--- config.mk ---
export PLATFORM = ihp-sg13g2
export DESIGN_NAME = usb_ep_out
export DESIGN_NICKNAME = d
export VERILOG_FILES = /design/src/rtl/usb_ep_out.sv
export SDC_FILE = /design/constraint.sdc
export NUM_CORES = 2
export LEC_CHECK = 0
export ABC_AREA = 1
export BUFFER_PORTS_ARGS = -buffer_cell sg13g2_buf_4
export CAP_MARGIN = 10
export CELL_PAD_IN_SITES_DETAIL_PLACEMENT = 0
export CELL_PAD_IN_SITES_GLOBAL_PLACEMENT = 1
export CORE_MARGIN = 20
export CORE_UTILIZATION = 30
export DETAILED_ROUTE_END_ITERATION = 6
export GPL_TIMING_DRIVEN = 1
export PLACE_DENSITY_LB_ADDON = 0.1
export SLEW_MARGIN = 20
export SYNTH_ARGS = -nofsm -noshare
export SYNTH_HDL_FRONTEND = slang
export SYNTH_SLANG_ARGS = --single-unit
--- constraint.sdc ---
create_clock -name clk -period 2.65 [get_ports clk]
set_input_delay 0.1325 -clock clk [delete_from_list [all_inputs] [get_ports clk]]
set_output_delay 0.1325 -clock clk [all_outputs]
set_load 0.05 [all_outputs]
--- src/rtl/usb_ep_out.sv ---
// OUT/SETUP endpoint receive controller. It buffers one packet per endpoint
// and owns the data toggle and stall flag of each endpoint. It also picks the
// handshake (ACK/NAK/STALL/none) that ends every OUT and SETUP transaction.
module usb_ep_out #(
   parameter int N_EP    = 4,
   parameter int MAX_PKT = 64,
   parameter int EP_W    = (N_EP > 1) ? $clog2(N_EP) : 1,
   parameter int LEN_W   = $clog2(MAX_PKT + 1)
) (
   input  logic                   clk,
   input  logic                   rst_n,
   input  logic                   tok_valid,
   input  logic [3:0]             tok_pid,
   input  logic [3:0]             tok_ep,
   input  logic                   rx_valid,
   input  logic [7:0]             rx_data,
   input  logic                   rx_pid1,
   input  logic                   rx_end,
   input  logic                   rx_crc_ok,
   output logic                   hs_valid,
   output logic [1:0]             hs_code,
   input  logic [N_EP-1:0]        ep_en,
   input  logic [N_EP-1:0]        stall_set,
   input  logic [N_EP-1:0]        stall_clr,
   output logic [N_EP-1:0]        ep_full,
   output logic                   setup_flag,
   input  logic [EP_W-1:0]        rd_ep,
   input  logic                   rd_en,
   output logic [7:0]             rd_data,
   output logic [LEN_W-1:0]       rd_len,
   input  logic                   rd_done
);
   localparam int PTR_W = $clog2(MAX_PKT);
   localparam int DEPTH = N_EP << PTR_W;

   localparam logic [1:0] S_IDLE    = 2'd0;
   localparam logic [1:0] S_RECV    = 2'd1;
   localparam logic [1:0] S_DISCARD = 2'd2;
   localparam logic [1:0] S_HS      = 2'd3;

   localparam logic [1:0] HS_ACK   = 2'b00;
   localparam logic [1:0] HS_NAK   = 2'b01;
   localparam logic [1:0] HS_STALL = 2'b10;

   localparam logic [3:0] PID_OUT   = 4'b0001;
   localparam logic [3:0] PID_SETUP = 4'b1101;

   localparam logic [4:0]       N_EP_L = 5'(N_EP);
   localparam logic [LEN_W-1:0] MAX_L  = LEN_W'(MAX_PKT);

   logic [1:0]                  state;
   logic [EP_W-1:0]             cur_ep;
   logic                        cur_setup;
   logic                        ovf;
   logic [LEN_W-1:0]            wptr;
   logic [1:0]                  pend_code;
   logic [N_EP-1:0]             toggle;
   logic [N_EP-1:0]             stall;
   logic [N_EP-1:0][LEN_W-1:0]  len;
   logic [N_EP-1:0][LEN_W-1:0]  rptr;
   logic [7:0]                  mem [DEPTH];

   logic [EP_W-1:0]             tok_idx;
   logic                        tok_in_range;
   logic                        tok_out;
   logic                        tok_setup;
   logic                        wr_en;
   logic [LEN_W-1:0]            rd_ptr;
   logic [PTR_W-1:0]            rd_addr_ptr;
   logic                        rd_hit;

   assign tok_idx      = tok_ep[EP_W-1:0];
   assign tok_in_range = ({1'b0, tok_ep} < N_EP_L);
   assign tok_out      = tok_valid && (tok_pid == PID_OUT) && tok_in_range && ep_en[tok_idx];
   assign tok_setup    = tok_valid && (tok_pid == PID_SETUP) && (tok_ep == 4'd0) && ep_en[0];

   // Duplicate OUT packets (wrong toggle) are never written, so the stale
   // committed payload survives a host retry untouched.
   assign wr_en = (state == S_RECV) && rx_valid && !rx_end && !tok_valid && (wptr != MAX_L) &&
                  (cur_setup || (rx_pid1 == toggle[cur_ep]));

   // Once the pointer hits the committed length, reads keep returning the last byte.
   assign rd_len      = len[rd_ep];
   assign rd_ptr      = rptr[rd_ep];
   assign rd_hit      = rd_en && ep_full[rd_ep] && (rd_len != '0);
   assign rd_addr_ptr = (rd_ptr < rd_len) ? PTR_W'(rd_ptr) : PTR_W'(rd_len - LEN_W'(1));

   // Packet RAM write port, addressed {endpoint, byte pointer}
   always_ff @(posedge clk) begin
      if (wr_en) mem[{cur_ep, wptr[PTR_W-1:0]}] <= rx_data;
   end

   // Receive FSM, per-endpoint state and application read port
   always_ff @(posedge clk or negedge rst_n) begin
      if (!rst_n) begin
         state      <= S_IDLE;
         cur_ep     <= '0;
         cur_setup  <= 1'b0;
         ovf        <= 1'b0;
         wptr       <= '0;
         pend_code  <= HS_ACK;
         hs_valid   <= 1'b0;
         hs_code    <= HS_ACK;
         toggle     <= '0;
         stall      <= '0;
         ep_full    <= '0;
         setup_flag <= 1'b0;
         len        <= '0;
         rptr       <= '0;
         rd_data    <= '0;
      end else begin
         hs_valid <= 1'b0;

         for (int i = 0; i < N_EP; i++) begin
            if (stall_clr[i]) begin
               stall[i]  <= 1'b0;
               toggle[i] <= 1'b0;
            end else if (stall_set[i]) begin
               stall[i] <= 1'b1;
            end
         end

         if (rd_hit) begin
            rd_data <= mem[{rd_ep, rd_addr_ptr}];
            if (rd_ptr < rd_len) rptr[rd_ep] <= rd_ptr + LEN_W'(1);
         end
         if (rd_done) begin
            ep_full[rd_ep] <= 1'b0;
            rptr[rd_ep]    <= '0;
            if (rd_ep == '0) setup_flag <= 1'b0;
         end

         // A token in any state starts a new transaction, so a lost rx_end
         // simply aborts the packet in flight without committing it.
         if (tok_out) begin
            cur_ep    <= tok_idx;
            cur_setup <= 1'b0;
            wptr      <= '0;
            ovf       <= 1'b0;
            if (stall[tok_idx]) begin
               state     <= S_DISCARD;
               pend_code <= HS_STALL;
            end else if (ep_full[tok_idx]) begin
               state     <= S_DISCARD;
               pend_code <= HS_NAK;
            end else begin
               state <= S_RECV;
            end
         end else if (tok_setup) begin
            // SETUP takes EP0 over unconditionally, ahead of any rd_done this cycle
            cur_ep     <= '0;
            cur_setup  <= 1'b1;
            wptr       <= '0;
            ovf        <= 1'b0;
            state      <= S_RECV;
            stall[0]   <= 1'b0;
            ep_full[0] <= 1'b0;
            rptr[0]    <= '0;
            setup_flag <= 1'b0;
         end else if (tok_valid) begin
            state <= S_IDLE;
         end else begin
            case (state)
               S_RECV: begin
                  if (rx_end) begin
                     if (!rx_crc_ok || ovf) begin
                        state <= S_IDLE;
                     end else begin
                        state    <= S_HS;
                        hs_valid <= 1'b1;
                        hs_code  <= HS_ACK;
                        if (cur_setup) begin
                           ep_full[0] <= 1'b1;
                           len[0]     <= wptr;
                           setup_flag <= 1'b1;
                           toggle[0]  <= 1'b1;
                        end else if (rx_pid1 == toggle[cur_ep]) begin
                           ep_full[cur_ep] <= 1'b1;
                           len[cur_ep]     <= wptr;
                           toggle[cur_ep]  <= ~toggle[cur_ep];
                        end
                     end
                  end else if (rx_valid) begin
                     if (wptr == MAX_L) ovf  <= 1'b1;
                     else               wptr <= wptr + LEN_W'(1);
                  end
               end
               S_DISCARD: begin
                  if (rx_end) begin
                     state    <= S_HS;
                     hs_valid <= 1'b1;
                     hs_code  <= pend_code;
                  end
               end
               S_HS:    state <= S_IDLE;
               default: state <= S_IDLE;
            endcase
         end
      end
   end
endmodule

--- ihp-sg13g2_excerpts/config.mk ---
# From ihp-sg13g2/config.mk (excerpt)
# The design's config.mk overrides what is set with ?=.
export DONT_USE_CELLS += \
sg13g2_lgcp_1 \
sg13g2_sighold \
sg13g2_slgcp_1 \
sg13g2_dfrbp_2
export IO_PLACER_V ?= Metal2
export IO_PLACER_H ?= Metal3
export MIN_ROUTING_LAYER    ?= Metal2
export MAX_ROUTING_LAYER    ?= Metal5
--- ihp-sg13g2_excerpts/tech.lef ---
# From ihp-sg13g2/lef/sg13g2_tech.lef (excerpt)
LAYER Metal1
  TYPE ROUTING ;
  DIRECTION HORIZONTAL ;
  PITCH 0.42 ;
  WIDTH 0.16 ;
END Metal1
LAYER Metal2
  TYPE ROUTING ;
  DIRECTION VERTICAL ;
  PITCH 0.48 ;
  WIDTH 0.20 ;
END Metal2
LAYER Metal3
  TYPE ROUTING ;
  DIRECTION HORIZONTAL ;
  PITCH 0.42 ;
  WIDTH 0.20 ;
END Metal3
LAYER Metal4
  TYPE ROUTING ;
  DIRECTION VERTICAL ;
  PITCH 0.48 ;
  WIDTH 0.20 ;
END Metal4
LAYER Metal5
  TYPE ROUTING ;
  DIRECTION HORIZONTAL ;
  PITCH 0.42 ;
  WIDTH 0.20 ;
END Metal5
# From ihp-sg13g2/lef/sg13g2_stdcell.lef (excerpt)
SITE CoreSite
  CLASS CORE ;
  SIZE 0.48 BY 3.78 ;
END CoreSite
--- ihp-sg13g2_excerpts/setRC.tcl ---
# From ihp-sg13g2/setRC.tcl (excerpt)
# kohm/um and pF/um, for estimates until the routed wires are extracted.
set_layer_rc -layer Metal2 -resistance 2.53519E-03 -capacitance 1.69121E-04
set_layer_rc -layer Metal3 -resistance 1.54329E-03 -capacitance 1.82832E-04
set_layer_rc -layer Metal4 -resistance 6.31424E-04 -capacitance 1.66454E-04
set_layer_rc -layer Metal5 -resistance 6.84051E-04 -capacitance 8.57431E-05
set_wire_rc -signal -resistance 2.07259E-03 -capacitance 1.73072E-04
set_wire_rc -clock -resistance 2.48603E-03 -capacitance 1.44812E-04
--- ihp-sg13g2_excerpts/cells.lib ---
/* Excerpt of the cell library that the flow read, with its values unchanged. It holds, for a
   selection of cell families, the type with the most instances after synthesis. It also covers part
   of the worst setup path after layout. Some of that path's arcs have their delay table, in full.
   Further tables are examples, with their first few index points only. Other cells, attributes and
   tables are omitted. */
/* ihp-sg13g2/lib/sg13g2_stdcell_typ_1p20V_25C.lib */
library (sg13g2_stdcell_typ_1p20V_25C) {
  delay_model : table_lookup;
  capacitive_load_unit (1,pf);
  leakage_power_unit : "1pW";
  time_unit : "1ns";
  voltage_unit : "1V";
  nom_temperature : 25;
  nom_voltage : 1.2;
  operating_conditions (sg13g2_stdcell_typ_1p20V_25C) {
    process : 1;
    temperature : 25;
    voltage : 1.2;
  }
  power_lut_template (POWER_7x7ds1) {
    variable_1 : input_transition_time;
    variable_2 : total_output_net_capacitance;
  }
  lu_table_template (TIMING_DELAY_7x7ds1) {
    variable_1 : input_net_transition;
    variable_2 : total_output_net_capacitance;
  }
  power_lut_template (passive_POWER_7x1ds1) {
    variable_1 : input_transition_time;
  }
  cell (sg13g2_buf_1) {
    area : 7.2576;
    pin (X) {
      direction : "output";
      function : "A";
      max_capacitance : 0.3;
      timing () {
        related_pin : "A";
        timing_sense : positive_unate;
        timing_type : combinational;
        cell_fall (TIMING_DELAY_7x7ds1) {
          index_1 ("0.0186, 0.0966, 0.174, 0.3294, 0.6408, 1.263, 2.5074");
          index_2 ("0.001, 0.0234, 0.039, 0.0648, 0.108, 0.18, 0.3");
          values ( \
            "0.0526983, 0.107891, 0.142774, 0.200168, 0.296146, 0.455843, 0.722237", \
            "0.0854813, 0.142136, 0.177085, 0.234525, 0.330515, 0.491617, 0.756459", \
            "0.105421, 0.163464, 0.198522, 0.256115, 0.352066, 0.511884, 0.778005", \
            "0.132725, 0.194589, 0.229552, 0.287209, 0.383192, 0.54323, 0.809102", \
            "0.16867, 0.237272, 0.27227, 0.32979, 0.425438, 0.585066, 0.851331", \
            "0.212305, 0.292907, 0.329177, 0.387075, 0.482603, 0.641712, 0.908017", \
            "0.262584, 0.362418, 0.402889, 0.463657, 0.559591, 0.719389, 0.985341" \
          );
        }
      }
    }
    pin (A) {
      direction : "input";
      capacitance : 0.00226339;
      rise_capacitance : 0.00229273;
      fall_capacitance : 0.00223405;
    }
  }
  cell (sg13g2_dfrbpq_1) {
    area : 48.9888;
    cell_leakage_power : 510.516;
    pin (Q) {
      direction : "output";
      function : "IQ";
      max_capacitance : 0.3;
    }
    pin (CLK) {
      direction : "input";
      capacitance : 0.00276968;
      rise_capacitance : 0.00296935;
      fall_capacitance : 0.00253673;
      internal_power () {
        rise_power (passive_POWER_7x1ds1) {
          index_1 ("0.0186, 0.0966, 0.174");
          values ( \
            "0.0110468, 0.0106605, 0.0106869" \
          );
        }
      }
    }
    pin (D) {
      direction : "input";
      capacitance : 0.00141962;
      rise_capacitance : 0.00140953;
      fall_capacitance : 0.00142972;
    }
    pin (RESET_B) {
      direction : "input";
      capacitance : 0.00508666;
      rise_capacitance : 0.00509659;
      fall_capacitance : 0.00507838;
    }
    ff (IQ,IQN) {
      clear : "RESET_B'";
      clocked_on : "CLK";
      next_state : "D";
    }
  }
  cell (sg13g2_nand2_1) {
    area : 7.2576;
    cell_leakage_power : 81.2456;
    pin (Y) {
      direction : "output";
      function : "!(A*B)";
      max_capacitance : 0.3;
      internal_power () {
        related_pin : "B";
        rise_power (POWER_7x7ds1) {
          index_1 ("0.0186, 0.0966");
          index_2 ("0.001, 0.0234, 0.039");
          values ( \
            "0.00191815, 0.00206323, 0.00203896", \
            "0.00176814, 0.00192937, 0.00193448" \
          );
        }
      }
    }
    pin (A) {
      direction : "input";
      capacitance : 0.00288593;
      rise_capacitance : 0.00292764;
      fall_capacitance : 0.00284422;
    }
    pin (B) {
      direction : "input";
      capacitance : 0.00297812;
      rise_capacitance : 0.00309603;
      fall_capacitance : 0.0028602;
    }
  }
  cell (sg13g2_nand3_1) {
    area : 9.072;
    pin (Y) {
      direction : "output";
      function : "!(A*B*C)";
      max_capacitance : 0.3;
      timing () {
        related_pin : "C";
        timing_sense : negative_unate;
        timing_type : combinational;
        cell_rise (TIMING_DELAY_7x7ds1) {
          index_1 ("0.0186, 0.0966, 0.174, 0.3294, 0.6408, 1.263, 2.5074");
          index_2 ("0.001, 0.0234, 0.039, 0.0648, 0.108, 0.18, 0.3");
          values ( \
            "0.0313866, 0.0958941, 0.139441, 0.211636, 0.330721, 0.53022, 0.861751", \
            "0.0617536, 0.139592, 0.184045, 0.255866, 0.375537, 0.575159, 0.906614", \
            "0.0792797, 0.175198, 0.224006, 0.298042, 0.417999, 0.617091, 0.948859", \
            "0.102656, 0.231595, 0.291776, 0.376799, 0.503878, 0.705288, 1.03718", \
            "0.132787, 0.314283, 0.394878, 0.504831, 0.656829, 0.876483, 1.21634", \
            "0.167397, 0.421963, 0.536974, 0.685804, 0.887002, 1.15827, 1.54223", \
            "0.202573, 0.555001, 0.719473, 0.935239, 1.21367, 1.58174, 2.07117" \
          );
        }
      }
    }
    pin (A) {
      direction : "input";
      capacitance : 0.00287977;
      rise_capacitance : 0.00291574;
      fall_capacitance : 0.0028438;
    }
    pin (B) {
      direction : "input";
      capacitance : 0.00300949;
      rise_capacitance : 0.00311491;
      fall_capacitance : 0.00290407;
    }
    pin (C) {
      direction : "input";
      capacitance : 0.00297917;
      rise_capacitance : 0.00310025;
      fall_capacitance : 0.00285809;
    }
  }
  cell (sg13g2_nor2b_2) {
    area : 12.7008;
    pin (Y) {
      direction : "output";
      function : "!(A+!B_N)";
      max_capacitance : 0.6;
      timing () {
        related_pin : "B_N";
        timing_sense : positive_unate;
        timing_type : combinational;
        cell_fall (TIMING_DELAY_7x7ds1) {
          index_1 ("0.0186, 0.0966, 0.174, 0.3294, 0.6408, 1.263, 2.5074");
          index_2 ("0.001, 0.0468, 0.078, 0.1296, 0.216, 0.36, 0.6");
          values ( \
            "0.0700496, 0.129777, 0.165906, 0.225027, 0.323606, 0.48757, 0.760409", \
            "0.10684, 0.167617, 0.203814, 0.262942, 0.361491, 0.525297, 0.798196", \
            "0.131482, 0.193655, 0.229943, 0.288948, 0.387458, 0.551188, 0.823979", \
            "0.167015, 0.232196, 0.268586, 0.327501, 0.425947, 0.58955, 0.86224", \
            "0.215332, 0.287361, 0.323522, 0.382323, 0.480558, 0.643812, 0.916196", \
            "0.274089, 0.357559, 0.395418, 0.454866, 0.552959, 0.715062, 0.986886", \
            "0.34411, 0.448151, 0.490401, 0.55192, 0.649445, 0.813403, 1.08365" \
          );
        }
      }
    }
    pin (A) {
      direction : "input";
      capacitance : 0.00567165;
      rise_capacitance : 0.00582798;
      fall_capacitance : 0.00551533;
    }
    pin (B_N) {
      direction : "input";
      capacitance : 0.00268047;
      rise_capacitance : 0.00272502;
      fall_capacitance : 0.00263592;
    }
  }
  cell (sg13g2_o21ai_1) {
    area : 9.072;
    cell_leakage_power : 126.64;
    pin (Y) {
      direction : "output";
      function : "!((A1+A2)*B1)";
      max_capacitance : 0.3;
    }
    pin (A1) {
      direction : "input";
      capacitance : 0.00337155;
      rise_capacitance : 0.00346418;
      fall_capacitance : 0.00327892;
    }
    pin (A2) {
      direction : "input";
      capacitance : 0.0033406;
      rise_capacitance : 0.00352754;
      fall_capacitance : 0.00315366;
    }
    pin (B1) {
      direction : "input";
      capacitance : 0.00320963;
      rise_capacitance : 0.00329962;
      fall_capacitance : 0.00311964;
    }
  }
}
Use of the excerpt's cells after synthesis --
Cells by type:
- nand2_1 | count 3171, area 23013.8 sq um
- o21ai_1 | count 2272, area 20611.6 sq um
- dfrbpq_1 | count 2143, area 104983.0 sq um
- nand3_1 | count 1789, area 16229.8 sq um
- buf_1 | count 302, area 2191.8 sq um
- nor2b_2 | count 15, area 190.5 sq um
- types not in the excerpt (28) | count 2940, area 36669.7 sq um
- all cells | count 12632, area 203890.3 sq um

Slew, load and delay along the final worst setup path --
Loads are pin plus wire capacitance. Wire resistance can move a delay away from a plain table lookup.
Launch: kind register to register, launch clock arrival 0.5018 ns
Arc by arc:
- dfrbpq_2 | pins CLK->Q, edges rise->fall, wire delay to the input 0.0000 ns, input transition 0.0261 ns, output load 0.0129 pF, arc delay 0.1865 ns, arrival at the output 0.6883 ns
- nor2b_2 | pins B_N->Y, edges fall->fall, wire delay to the input 0.0002 ns, input transition 0.0330 ns, output load 0.0108 pF, arc delay 0.0896 ns, arrival at the output 0.7782 ns
- nor2_2 | pins A->Y, edges fall->rise, wire delay to the input 0.0002 ns, input transition 0.0425 ns, output load 0.0103 pF, arc delay 0.0752 ns, arrival at the output 0.8535 ns
- nand2_2 | pins B->Y, edges rise->fall, wire delay to the input 0.0002 ns, input transition 0.0613 ns, output load 0.0245 pF, arc delay 0.1011 ns, arrival at the output 0.9548 ns
- nand2_2 | pins A->Y, edges fall->rise, wire delay to the input 0.0005 ns, input transition 0.0862 ns, output load 0.0097 pF, arc delay 0.0530 ns, arrival at the output 1.0082 ns
- nor2b_2 | pins B_N->Y, edges rise->rise, wire delay to the input 0.0001 ns, input transition 0.0412 ns, output load 0.0079 pF, arc delay 0.1100 ns, arrival at the output 1.1184 ns
- nand2_2 | pins A->Y, edges rise->fall, wire delay to the input 0.0001 ns, input transition 0.0523 ns, output load 0.0077 pF, arc delay 0.0527 ns, arrival at the output 1.1712 ns
- nand2_2 | pins A->Y, edges fall->rise, wire delay to the input 0.0001 ns, input transition 0.0398 ns, output load 0.0070 pF, arc delay 0.0350 ns, arrival at the output 1.2063 ns
- nand2_2 | pins A->Y, edges rise->fall, wire delay to the input 0.0001 ns, input transition 0.0316 ns, output load 0.0081 pF, arc delay 0.0473 ns, arrival at the output 1.2536 ns
- nand2_2 | pins A->Y, edges fall->rise, wire delay to the input 0.0001 ns, input transition 0.0440 ns, output load 0.0423 pF, arc delay 0.0918 ns, arrival at the output 1.3456 ns
- nand2_2 | pins A->Y, edges rise->fall, wire delay to the input 0.0024 ns, input transition 0.1053 ns, output load 0.0232 pF, arc delay 0.1098 ns, arrival at the output 1.4578 ns
- buf_8 | pins A->X, edges fall->fall, wire delay to the input 0.0003 ns, input transition 0.0906 ns, output load 0.0200 pF, arc delay 0.1041 ns, arrival at the output 1.5622 ns
- [6 not listed]
- buf_1 | pins A->X, edges fall->fall, wire delay to the input 0.0031 ns, input transition 0.0386 ns, output load 0.0210 pF, arc delay 0.1104 ns, arrival at the output 2.3270 ns
- nand3_1 | pins C->Y, edges fall->rise, wire delay to the input 0.0004 ns, input transition 0.0731 ns, output load 0.0038 pF, arc delay 0.0617 ns, arrival at the output 2.3891 ns
- nand3_1 | pins B->Y, edges rise->fall, wire delay to the input 0.0000 ns, input transition 0.0451 ns, output load 0.0159 pF, arc delay 0.1541 ns, arrival at the output 2.5433 ns
- nand3_1 | pins B->Y, edges fall->rise, wire delay to the input 0.0004 ns, input transition 0.1518 ns, output load 0.0155 pF, arc delay 0.1283 ns, arrival at the output 2.6720 ns
- nand3_1 | pins A->Y, edges rise->fall, wire delay to the input 0.0003 ns, input transition 0.0996 ns, output load 0.0041 pF, arc delay 0.0904 ns, arrival at the output 2.7627 ns
- nand3_1 | pins B->Y, edges fall->rise, wire delay to the input 0.0000 ns, input transition 0.0698 ns, output load 0.0203 pF, arc delay 0.1111 ns, arrival at the output 2.8738 ns
- nand2_2 | pins A->Y, edges rise->fall, wire delay to the input 0.0007 ns, input transition 0.1223 ns, output load 0.0108 pF, arc delay 0.0802 ns, arrival at the output 2.9547 ns
- buf_8 | pins A->X, edges fall->fall, wire delay to the input 0.0001 ns, input transition 0.0590 ns, output load 0.0556 pF, arc delay 0.1004 ns, arrival at the output 3.0552 ns
- nand2_2 | pins A->Y, edges fall->rise, wire delay to the input 0.0036 ns, input transition 0.0369 ns, output load 0.0293 pF, arc delay 0.0686 ns, arrival at the output 3.1273 ns
- nand3_1 | pins C->Y, edges rise->fall, wire delay to the input 0.0013 ns, input transition 0.1448 ns, output load 0.0280 pF, arc delay 0.2673 ns, arrival at the output 3.3960 ns
- nor2b_2 | pins A->Y, edges fall->rise, wire delay to the input 0.0010 ns, input transition 0.2483 ns, output load 0.0069 pF, arc delay 0.0938 ns, arrival at the output 3.4907 ns
- nor2b_2 | pins A->Y, edges rise->fall, wire delay to the input 0.0000 ns, input transition 0.0795 ns, output load 0.0024 pF, arc delay 0.0375 ns, arrival at the output 3.5282 ns
At the end point: arrival 3.5283 ns, required time 3.0296 ns, path slack -0.4987 ns

==> results by group <==
Outcome
  • Outcome: finished, violations left
  • Failing checks: max-fanout violations, negative setup slack

Yosys
  • Synth top area cells: dfrbpq_1 (51%), nand2_1 (11%), o21ai_1 (10%), nand3_1 (8.0%), nand2b_1 (5.2%)
  • Largest area contributor in the netlist: dfrbpq_1
  • Ys flop type: dfrbpq_1
  • Post-synthesis cell count: 12630
  • Netlist cell types: 34
  • Synth top area share: 0.5149
  • Cell Area, Synth: 203900 µm²
  • Synth Register Bits: 2143
  • Yosys warnings: 1
  • Synth top cells by count: nand2_1 (3171), o21ai_1 (2272), dfrbpq_1 (2143), nand3_1 (1789), nand2b_1 (1172)
  • Most frequent cell after synthesis: nand2_1
  • Avg Synthesized Cell Area: 16.14 µm²
  • Post-synthesis sequential area ratio: 0.5149

Run
  • Max-cap viol count: 0

Routing
  • Metal3 routed WL: 271600 µm
  • Vias: 92990
  • Highest metal used: Metal5
  • Wire length per cell: 34.20 µm
  • Post-DR vias/cell: 5.687
  • Metal2 Wirelength: 279500 µm
  • WL Metal4: 8052 µm
  • Total wire length: 559200 µm
  • DR pass1 iterations: 5
  • Post-DRT Antenna Nets: 0
  • Iter 0 DRT Violations: 4121
  • DRC violations left: 0

Worst hold path
  • Hold Path End: mem[49][3]
  • Worst hold start: rx_data[3]
  • Hold Path Class: input port to flip-flop
  • Worst Hold Depth: 3

Critical path
  • R2r endpoint: rd_data[2]
  • Critical Path RT: 3030 ps
  • Slowest cell on crit path: nand3_1
  • Critical setup path kind: flip-flop to flip-flop
  • CP Launch Point: len[2]
  • Worst Reg-to-Reg Cells: 29
  • Crit path arrival time: 3530 ps
  • Most used cell, CP: nand2_2
  • Worst reg2reg setup slack: -500 ps
  • CP Max Fanout: 8
  • Max stage delay on crit path: 270 ps
  • CP startpoint kind: flip-flop
  • Reg2reg start: len[2]
  • Worst setup EP type: flip-flop

Power and ir drop
  • Combinational share of power: 0.025
  • Reg power frac: 0.561
  • Int Pwr: 65660 µW
  • Worst VDD drop: 25300 µV
  • Pleak: 28.15 µW
  • Switch share: 0.1610
  • Switch Pwr: 12600 µW
  • Clock Power Share: 0.415
  • Overall power: 78290 µW
  • PwrDens: 318.7 nW/µm²

Cells and area
  • Util after Layout: 0.3633
  • Synth-to-Final Area Change: 20.47%
  • Fraction of layout cells with a size suffix above 1: 0.1092
  • Final #Nets: 16340

CTS
  • CTS Root Cell: buf_16
  • Worst-skew pair later-pin latency: 510 ps
  • Worst-case clock buffer depth: 4
  • Clk pin slew, worst setup/hold paths: 30 ps
  • Clock sinks: 2143
  • Htree depth: 6
  • CTS buffer count: 338
  • CTS tree: done

Placed design
  • Post-detail-place hpwl: 428900 µm
  • Input/output buffers: 61
  • Placement Setup Slack: -1542 ps
  • GPL Wtd Cong: 0.4757

STA
  • Max Slew Vio Count: 0
  • Final setup fails: 9
  • FMAX: 0.3176 GHz
  • Final count of hold timing violations: 0
  • Max_slew headroom: 0.6787
  • Setup tns final: -3703 ps
  • Fin crit period: 3149 ps
  • Max-fanout violation count: 5
  • Setup Skew: 20.77 ps
  • RSZ-0062 raised after global routing: yes
  • Tcrit/Tclk final: 1.188
  • Final WS setup: -498.7 ps
  • Slew at the pin closest to its max-slew limit: 805.6 ps

Die
  • Tapcells: 0
  • Row count: 217
  • I/O pins: 62
  • Die area: 747200 µm²
  • Die Y: 864.4 µm
  • Initial core utilization: 0.3016
  • Die width: 864.4 µm
  • Core area: 676000 µm²

GRT
  • Antenna violations before repair: 8
  • GRT Overall Usage: 0.09289
  • Largest net degree at the start of global routing: 17
  • Vias in the first global route: 96790
  • First-pass GRT wire length: 794700 µm
  • Overflow after GRT: 0
-- layout make-up --
class	instances	area, µm²
sequential	2143	105000
clock inverter	2	12.70
fill	43800	430400
antenna	2	10.89
timing repair buffer	2616	31050
inverter	273	1522
clock buffer	390	17690
multi-input combinational	8876	75470
tie	2048	14860
-- registers in the layout (all words and copies together), names as in the netlist --
register / count
cur_setup: 1
len: 28
pend_code: 2
stall: 4
hs_valid: 1
rd_data: 8
ovf: 1
wptr: 7
toggle: 4
hs_code: 2
setup_flag: 1
mem: 2048
ep_full: 4
rptr: 28
state: 2
cur_ep: 2
-- timing repair --
item,4_1_cts,5_1_grt
setup endpoints to repair,906,1237
endpoints found under the hold margin,88,0
pin swaps,93,89
resized for setup,156,165
hold buffers,48,0
setup buffers,94,32
-- power by group through the flow --
stage	Combinational [µW]	Sequential [µW]	Clock [µW]
final	1920	43900	32500
after global routing	2190	43900	34100
after CTS	1940	43900	32800
after detailed placement	1870	44300	0
after global placement	1880	44300	0
after floorplan	960	44300	0
-- worst max-delay path, delay by kind of cell, from the launching register on --
family                 cells  cell delay, ps
buffers and inverters      7             800
AND/OR/NAND/NOR           22            2010
flip-flops                 1             190
-- logic make-up after synthesis --
group | Yosys count | synth area share
simple gates | 6332 | 0.2538
compound gates | 2535 | 0.1135
flops | 2143 | 0.5149
buf+inv | 1612 | 0.1171
xor+xnor | 9 | 0.0006407
other cells | 1 | 0.00003560
-- worst max path at each step --
stage / endpoint / slack [ps] / depth (start not counted)
detailed placement: rd_data[2] / -1540 / 29
CTS: rd_data[2] / -620 / 32
finish: rd_data[2] / -500 / 29
floorplan: rd_data[3] / 230 / 30
global placement: rd_data[2] / -1140 / 30
global route: rd_data[6] / -820 / 31
-- per-stage QoR --
stage	hold WS, ps	std cells	instance area [µm²]
finish	188.1	16350	245600
global route	27.17	16350	245600
CTS	1.142	16330	244400
detailed placement	278.2	15800	224200
global placement	274.7	15800	224200
floorplan	185.2	14680	218700
-- cell usage in the layout (no fill, tap or decap), types with 127 or more instances in the layout --
master / synthesis / final
inv_1: 267 / 264
buf_2: 211 / 399
buf_16: 117 / 466
dfrbpq_1: 2143 / 2131
nand2_1: 3171 / 3081
buf_8: 293 / 320
a21oi_1: 214 / 209
buf_1: 302 / 1389
buf_4: 416 / 384
nand3_1: 1789 / 1789
o21ai_1: 2272 / 2272
nand2_2: 37 / 127
nand2b_1: 1172 / 1171
tiehi: 1 / 2048
-- per-layer routing --
metal / track usage / vias to the layer above
Metal1: - / 48630
Metal2: 0.2068 / 43240
Metal3: 0.1669 / 1091
Metal4: 0.0007061 / 18
Metal5: 0 / -
Power figures use the tool's default switching activity.
